## config.mk

```make
export PLATFORM = ihp-sg13g2
export DESIGN_NAME = onehot_decoder_pipe
export DESIGN_NICKNAME = d
export VERILOG_FILES = /design/src/rtl/onehot_decoder_pipe.sv
export SDC_FILE = /design/constraint.sdc
export NUM_CORES = 1
export LEC_CHECK = 0
export ABC_CLOCK_PERIOD_IN_PS = 800
export BUFFER_PORTS_ARGS = -buffer_cell sg13g2_buf_2
export CAP_MARGIN = 15
export CORE_MARGIN = 24
export CORE_UTILIZATION = 34
export CTS_CLUSTER_SIZE = 4
export DETAILED_ROUTE_END_ITERATION = 7
export GPL_TIMING_DRIVEN = 0
export PLACE_DENSITY_LB_ADDON = 0.25
export RECOVER_POWER = 25
export SLEW_MARGIN = 20
export SYNTH_ARGS = -nofsm -noshare
export SYNTH_HDL_FRONTEND = slang
export SYNTH_SLANG_ARGS = --single-unit
export TNS_END_PERCENT = 1
```

## constraint.sdc

```tcl
create_clock -name clk -period 0.8 [get_ports clk]
set_input_delay 0.04 -clock clk [delete_from_list [all_inputs] [get_ports clk]]
set_output_delay 0.04 -clock clk [all_outputs]
set_load 0.1 [all_outputs]
```

## src/rtl/onehot_decoder_pipe.sv

```systemverilog
// onehot_decoder_pipe: single-entry registered binary-to-one-hot decoder with valid/ready handshake.
// Optional macro: DEC_RANGE_ERR_EN enables the sticky out-of-range err flag (otherwise err is tied to 0).
// Ports:
//   clk, rst_n            - clock, synchronous active-low reset
//   in_valid/in_ready     - input handshake carrying in_sel [SEL_W-1:0]
//   flush                 - discard pending output, block input this cycle
//   out_valid/out_ready   - output handshake carrying out_onehot [NUM_OUT-1:0]
//   err, err_clr          - sticky out-of-range flag and its clear
module onehot_decoder_pipe #(
    parameter int SEL_W   = 4,
    parameter int NUM_OUT = 16,
    parameter int HOLD    = 0
) (
    input  logic               clk,
    input  logic               rst_n,
    input  logic               in_valid,
    output logic               in_ready,
    input  logic [SEL_W-1:0]   in_sel,
    input  logic               flush,
    output logic               out_valid,
    input  logic               out_ready,
    output logic [NUM_OUT-1:0] out_onehot,
    output logic               err,
    input  logic               err_clr
);
    logic               out_valid_q, out_valid_d;
    logic [NUM_OUT-1:0] out_onehot_q, out_onehot_d;
    logic [NUM_OUT-1:0] dec;
    logic               accept;

    // Ready depends only on state, flush and out_ready, never on in_valid.
    assign in_ready = rst_n && !flush && (!out_valid_q || out_ready);
    assign accept   = in_valid && in_ready;

    always_comb begin
        dec = '0;
        // Codes at or above NUM_OUT match no bit and decode to an all-zero word.
        for (int i = 0; i < NUM_OUT; i++)
            dec[i] = (in_sel == SEL_W'(i));
        out_valid_d  = flush ? 1'b0 : accept ? 1'b1 : out_ready ? 1'b0 : out_valid_q;
        out_onehot_d = accept ? dec : (!out_valid_d && HOLD == 0) ? '0 : out_onehot_q;
    end

    always_ff @(posedge clk) begin
        if (!rst_n) begin
            out_valid_q  <= 1'b0;
            out_onehot_q <= '0;
        end else begin
            out_valid_q  <= out_valid_d;
            out_onehot_q <= out_onehot_d;
        end
    end

    assign out_valid  = out_valid_q;
    assign out_onehot = out_onehot_q;

`ifdef DEC_RANGE_ERR_EN
    logic err_q, err_d;
    logic oor;

    assign oor = accept && (int'(in_sel) >= NUM_OUT);

    // A new out-of-range accept takes priority over a simultaneous clear.
    always_comb err_d = oor ? 1'b1 : err_clr ? 1'b0 : err_q;

    always_ff @(posedge clk) begin
        if (!rst_n)
            err_q <= 1'b0;
        else
            err_q <= err_d;
    end

    assign err = err_q;
`else
    logic unused_err_clr;

    assign unused_err_clr = err_clr;
    assign err            = 1'b0;
`endif
endmodule

```

==> flow_summary.ini, run 1 <==
[global_routing]
grt_pass1_wl_um = 4790
grt_max_degree = 9
antenna_found_initial = 0
grt_pass1_vias = 723
grt_usage = 0.0377
overflow = 0

[logic_synthesis]
synth_area_leaders = dfrbpq_1, nand2_1, o21ai_1
yosysTopAreaCellShare = 0.597
avgSynthCellArea_um2 = 17.4
yosysWarnings = 1
synth_seq_area_share = 0.597
ys_ff_latch = 17
synth.largest_area_cell = dfrbpq_1
yosysUniqueCellTypes = 23
syn_area_um2 = 1400
syn_inst = 80

[sta]
max_freq_mhz = 1190
timing.hold.ws_ns = 0.0367
skew_ns = 0.00414
fin_tns_setup_ns = -0.279
rsz0062_at_grt = true
min_period_ns = 0.839
setup_viol = 14
layout_setup_ws_ns = -0.0388
drv_fanout = 0
worst_pin_slew_ns = 0.264
final_max_slew_viol_count = 0
maxSlewHeadroom = 0.895
fin_crit_sh = 1.05
hold_viol = 0

[worst_setup_path]
cpMaxStageDelayCell = dfrbpq_2
start_kind = flip-flop
crit_buf_inv = 1
cpPeakStageDelay_ns = 0.20
crit_start = out_valid
path_delay_family = simple AND/OR/NAND/NOR gates
path_cells = nor2b_2, nor2_2, nand4_1, buf_4, o21ai_1
critPathRequiredTime_ns = 0.86
rr_startpoint = out_valid
worstSetupEndpointType = flip-flop
cp.arrival_ns = 0.90
path_class = flip-flop to flip-flop
cp_max_fo = 5

[routing]
antenna_left = 0
drt-total-wl_um = 3180
wl_metal4_um = 39
drtIter0Drc = 62
vias = 690
vias_per_cell = 4.89
firstDrtPassIters = 4
drt-metal2-wl_um = 1710
post-route-drc-count = 0
wl_metal3_um = 1440
wire_per_inst_um = 22.6

[pwr]
peakVddDrop_uv = 5990
leakage_nw = 126
power_mw = 1.61
pwr_density_cell_nw_per_um2 = 824

[die]
nWellTaps = 0
die-area_um2 = 12600
start_util = 0.361
row_count = 16
pin_count = 29
die_w_um = 112
chipHeight_um = 112
core_area_um2 = 3860

[finish]
area_growth_pct = 39.8
fin_nets = 150
layout-drive-gt1-share = 0.333
final_cell_count_no_fill = 141
final_area_um2 = 1950
final_util = 0.505
n_antenna_cell = 0

[clock_network]
cts-root-buf = buf_2
cts_tree = built
cts_buffer_depth = 2
path_clk_slew_ns = 0.06
ctsHoldBuffers = 0
cts-buffers-inserted = 5
clock_sink_count = 17
clock_latency_ns = 0.19
h-tree-depth = 2

[worst_hold_path]
worstHoldPathType = input port to flip-flop
hold_path.startpoint = in_valid

[placed_design]
post-place-ws_ns = -0.249
hpwl_um = 2510
dp_cells = 123
place.gp.congestion = 0.503
dpl_cell_area_um2 = 1760
io_buffers = 26

[status]
violations = negative setup slack
status = finished, violations left

[flow_run]
cap_violations = 0
worst min-delay path: stages:
cell and delay (ns):
buf_2 0.07, inv_1 0.04, a21oi_1 0.05
flip-flops by register name, indices dropped and copies added, names as in the netlist:
name and cells:
out_valid 1, out_onehot 16
area by class of cell:
type,instances,area (µm²)
Sequential cell,17,835
Inverter,5,27.2
Multi-Input combinational cell,54,519
Fill cell,236,1910
Buffer,2,16.3
Timing Repair Buffer,37,361
Clock inverter,3,16.3
Clock buffer,5,45.4
Tie cell,18,131
layout by cell type, fill, tap and decap left out, types with 3 or more instances in the layout:
| cell type | synthesis | layout |
|---|---|---|
| buf_2 | 1 | 32 |
| tiehi | 1 | 17 |
| dfrbpq_1 | 17 | 16 |
| o21ai_1 | 12 | 12 |
| nand2_1 | 16 | 12 |
| inv_1 | 5 | 8 |
| buf_1 | 1 | 7 |
| nand4_1 | 5 | 5 |
| nand2_2 | 0 | 4 |
| buf_4 | 0 | 4 |
| nor2b_1 | 3 | 3 |
what timing repair did:
item | CTS | global route
setup buffers | 10 | 0
resized for setup | 9 | 0
pin swaps | 8 | 3
setup endpoints to repair | 16 | 18
report_power, final:
group          internal [mW]  total, mW  switching [mW]
Sequential              1.15       1.15         0.00180
Combinational         0.0402      0.124          0.0839
Clock                  0.135      0.332           0.196
Total                   1.32       1.61           0.282
cells in the mapped netlist:
cell and number:
dfrbpq_1 17, nand2_1 16, o21ai_1 12, inv_1 5, nand4_1 5, nor2b_1 3, a21o_1 2, a21oi_1 2
nand3_1 2, nor2_2 2, nor2b_2 2, a22oi_1 1, buf_1 1, buf_2 1, nand2b_1 1, nand2b_2 1
nand3b_1 1, nor2_1 1, nor4_1 1, or2_1 1, or4_1 1, tiehi 1, tielo 1
routing by layer:
metal,track usage,part of all wire
Metal5,0,0
Metal4,0,0.012
Metal3,0.0609,0.45
Metal2,0.0939,0.54
cells by family (layout without fill, tap and decap cells):
kind of cell / Yosys count / count (layout) / synth area share
other cells: 2 / 18 / 0.0104
flops: 17 / 17 / 0.597
buf+inv: 7 / 52 / 0.0312
compound gates: 17 / 17 / 0.117
simple gates: 37 / 37 / 0.244
worst paths after layout:
path / endpoint / slack, ns / cells past startpoint
worst min-delay path: out_valid / 0.04 / 3
worst min register to register: out_onehot[10] / 0.29 / 2
worst max register to register: out_onehot[8] / -0.04 / 5
worst max-delay path: out_onehot[8] / -0.04 / 5
(Power assumes the default switching activity.)
==> run 2, diff against run 1 <==
==> constraint.sdc (replaced) <==
create_clock -name clk -period 0.8 [get_ports clk]
set_input_delay 0.04 -clock clk [delete_from_list [all_inputs] [get_ports clk]]
set_output_delay 0.04 -clock clk [all_outputs]
set_load 0.02 [all_outputs]
==> flow_summary.ini, run 2 (synthesis gave the netlist of run 1 again) <==
[worst_setup_path]
cp_max_fo = 5
cpPeakStageDelay_ns = 0.20
path_cells = nor2b_2, nor2_2, nand4_1, buf_4, o21ai_1
critPathRequiredTime_ns = 0.87
cp.arrival_ns = 0.91
path_delay_family = simple AND/OR/NAND/NOR gates
crit_buf_inv = 1
worstSetupEndpointType = flip-flop
start_kind = flip-flop
rr_startpoint = out_valid
cp.depth = 5
worst_r2r_path_depth = 5
path_class = flip-flop to flip-flop
crit_start = out_valid
cpMaxStageDelayCell = dfrbpq_2

[clock_network]
clock_latency_ns = 0.19
cts_buffer_depth = 2
clock_sink_count = 17
path_clk_slew_ns = 0.06
cts-root-buf = buf_2
h-tree-depth = 2
cts-buffers-inserted = 5
cts_tree = built

[sta]
final_max_slew_viol_count = 0
min_period_ns = 0.847
fin_tns_setup_ns = -0.273
skew_ns = 0.00166
max_freq_mhz = 1180
setup_viol = 11
drv_fanout = 0
layout_setup_ws_ns = -0.0466
maxSlewHeadroom = 0.937
fin_crit_sh = 1.06
hold_viol = 0
worst_pin_slew_ns = 0.159
timing.hold.ws_ns = 0.0364
rsz0062_at_grt = true

[pwr]
leakage_nw = 126
peakVddDrop_uv = 3370
power_mw = 1.58
pwr_density_cell_nw_per_um2 = 827

[routing]
drt-total-wl_um = 3100
wire_per_inst_um = 22.5
drtIter0Drc = 34
vias_per_cell = 4.92
firstDrtPassIters = 4
post-route-drc-count = 0
antenna_left = 0
vias = 679

[global_routing]
grt_usage = 0.0371
grt_max_degree = 9
overflow = 0
antenna_found_initial = 0
grt_pass1_wl_um = 4670
grt_pass1_vias = 721

[finish]
layout-drive-gt1-share = 0.297
final_area_um2 = 1910
n_antenna_cell = 0
final_cell_count_no_fill = 138
final_util = 0.494
largest_register_ffs = 16
final_common_cell = buf_2
fin_nets = 147
layout_common_cells = buf_2, tiehi, dfrbpq_1
area_growth_pct = 36.7

[die]
start_util = 0.361
nWellTaps = 0
die_w_um = 112
pin_count = 29
core_area_um2 = 3860
row_count = 16
chipHeight_um = 112
die-area_um2 = 12600

[status]
violations = negative setup slack
status = finished, violations left

[flow_run]
cap_violations = 0

[worst_hold_path]
worstHoldPathType = input port to flip-flop
hold_path.startpoint = in_sel[2]
hold_depth = 3

[placed_design]
dp_cells = 123
hpwl_um = 2450
post-place-ws_ns = -0.252
dpl_cell_area_um2 = 1760
place.gp.congestion = 0.496
io_buffers = 26
run 2: cell types whose count changed in the layout (fill, tap and decap cells not counted), sizes merged:
cell  previous run  this run
buf             44        41
run 2: timing repair:
item,in CTS,in global routing
hold buffers,0,0
setup endpoints to repair,14,17
gates resized for setup,5,0
cloned,0,0
pin swaps,7,1
setup buffers,6,1
run 2: layout make-up:
| cell class | count | area, µm² |
|---|---|---|
| Fill cell | 252 | 1950 |
| Sequential cell | 17 | 835 |
| Multi-Input combinational cell | 54 | 508 |
| Timing Repair Buffer | 34 | 328 |
| Tie cell | 18 | 131 |
| Clock buffer | 5 | 45.4 |
| Inverter | 5 | 27.2 |
| Clock inverter | 3 | 16.3 |
| Buffer | 2 | 16.3 |
run 2: path summary, 6_finish.rpt:
| path | endpoint | slack (ns) |
|---|---|---|
| max | out_onehot[10] | -0.05 |
| min | out_onehot[5] | 0.04 |
| max reg2reg | out_onehot[10] | -0.05 |
| min reg2reg | out_onehot[0] | 0.29 |
run 2: worst reg2reg max path, delay by kind of cell, from the launching register on:
family / cells / stage delay [ns]
buf+inv: 1 / 0.12
simple gates: 3 / 0.32
flops: 1 / 0.20
compound gates: 1 / 0.09
run 2: metal layers:
metal	wire (µm)	vias up	global-route usage
Metal1	-	380	-
Metal2	1610	285	0.0931
Metal5	0	-	0
Metal4	63	0	0
Metal3	1430	14	0.0591
run 2: report_power, final:
part           total [mW]  switching [mW]  internal, mW
Combinational      0.0915          0.0543        0.0372
Clock               0.335           0.200         0.135
Sequential           1.15         0.00168          1.15
Total                1.58           0.256          1.32
==> run 3, diff against run 2 <==
--- a/config.mk
+++ b/config.mk
@@ -14,7 +14,7 @@
 export DETAILED_ROUTE_END_ITERATION = 7
 export GPL_TIMING_DRIVEN = 0
 export PLACE_DENSITY_LB_ADDON = 0.25
-export RECOVER_POWER = 25
+export RECOVER_POWER = 50
 export SLEW_MARGIN = 20
 export SYNTH_ARGS = -nofsm -noshare
 export SYNTH_HDL_FRONTEND = slang
==> flow_summary.ini, run 3 (synthesis gave the netlist of run 1 again) <==
[sta]
timing.hold.ws_ns = 0.0373
final_max_slew_viol_count = 0
min_period_ns = 0.845
skew_ns = 0.00190
layout_setup_ws_ns = -0.0451
maxSlewHeadroom = 0.930
setup_viol = 11
rsz0062_at_grt = true
worst_pin_slew_ns = 0.176
fin_crit_sh = 1.06
hold_viol = 0
drv_fanout = 0
max_freq_mhz = 1180

[die]
nWellTaps = 0
start_util = 0.361
pin_count = 29
core_area_um2 = 3860
die-area_um2 = 12600
chipHeight_um = 112
row_count = 16
die_w_um = 112

[routing]
vias_per_cell = 5.01
firstDrtPassIters = 4
drtIter0Drc = 35
vias = 692
drt-total-wl_um = 3100
antenna_left = 0
post-route-drc-count = 0
wire_per_inst_um = 22.4

[finish]
fin_nets = 147
final_util = 0.492
final_area_um2 = 1900
layout-drive-gt1-share = 0.268
n_antenna_cell = 0
largest_register_ffs = 16
seqCellArea_um2 = 835
layout_common_cells = buf_2, tiehi, dfrbpq_1
final_common_cell = buf_2
area_growth_pct = 36.2
multi_input_area_um2 = 508
num-fill-cells = 251

[worst_hold_path]
worstHoldPathType = input port to flip-flop
hold_depth = 3

[worst_setup_path]
path_class = flip-flop to flip-flop
cpPeakStageDelay_ns = 0.20
critPathRequiredTime_ns = 0.87
cpMaxStageDelayCell = dfrbpq_2
worst_r2r_path_depth = 5
worstSetupEndpointType = flip-flop
path_cells = nor2b_2, nor2_2, nand4_1, buf_4, o21ai_1
cp_max_fo = 5
cp.arrival_ns = 0.91
r2r_setup_slack_ns = -0.05
start_kind = flip-flop

[global_routing]
grt_usage = 0.0371
grt_max_degree = 9
grt_pass1_vias = 721
overflow = 0
antenna_found_initial = 0
grt_pass1_wl_um = 4670

[pwr]
peakVddDrop_uv = 3500
pwr_density_cell_nw_per_um2 = 830
leakage_nw = 126
power_mw = 1.58

[flow_run]
cap_violations = 0

[clock_network]
cts-buffers-inserted = 5
cts_tree = built
h-tree-depth = 2
clock_sink_count = 17
cts-root-buf = buf_2
clock_latency_ns = 0.19
path_clk_slew_ns = 0.06
cts_buffer_depth = 2

[status]
violations = negative setup slack
status = finished, violations left

[placed_design]
post-place-ws_ns = -0.252
place.gp.congestion = 0.496
dpl_cell_area_um2 = 1760
io_buffers = 26
hpwl_um = 2450
## run 3: changes by cell type in the layout (fill, tap and decap cells not counted)
cell,change
buf_1,+4
buf_2,-4
## run 3: area by class of cell
cell class,instances,share of cell area
Clock buffer,5,0.0239
Timing Repair Buffer,34,0.169
Sequential cell,17,0.439
Buffer,2,0.00860
Inverter,5,0.0143
Tie cell,18,0.0688
Clock inverter,3,0.00860
Multi-Input combinational cell,54,0.267
## run 3: power breakdown
part / internal, mW / switching [mW] / total [mW]
Combinational: 0.0370 / 0.0544 / 0.0915
Sequential: 1.15 / 0.00166 / 1.15
Clock: 0.135 / 0.199 / 0.335
## run 3: worst max-delay path, delay by kind of cell (launching register included)
family                 cells  cell delay, ns
buffers and inverters      1            0.12
AOI/OAI and AO/OA          1            0.08
DFF                        1            0.20
and+or+nand+nor            3            0.32
## run 3: timing repair
item	in CTS	in global routing
setup buffers	6	1
setup endpoints to repair	14	17
resized for setup	5	0
hold buffers	0	0
pin swaps	7	1
## run 3: path summary, 6_finish.rpt
check           startpoint        endpoint
max              out_valid  out_onehot[10]
min              in_sel[2]   out_onehot[5]
max reg2reg      out_valid  out_onehot[10]
min reg2reg  out_onehot[0]   out_onehot[0]
## run 3: per-stage QoR
| step | instances | TNS [ns] |
|---|---|---|
| global route | 138 | -1.33 |
| floorplan | 96 | -0.0918 |
| global placement | 122 | -1.28 |
| CTS | 137 | -0.273 |
| detailed placement | 123 | -2.44 |
| finish | 138 | -0.307 |
## run 3: metal layers
metal   global-route usage  vias to the layer above  wire length (µm)
Metal4                   0                        0                65
Metal1                   -                      379                 -
Metal3              0.0591                       16              1430
Metal2              0.0931                      297              1600
Metal5                   0                        -                 0
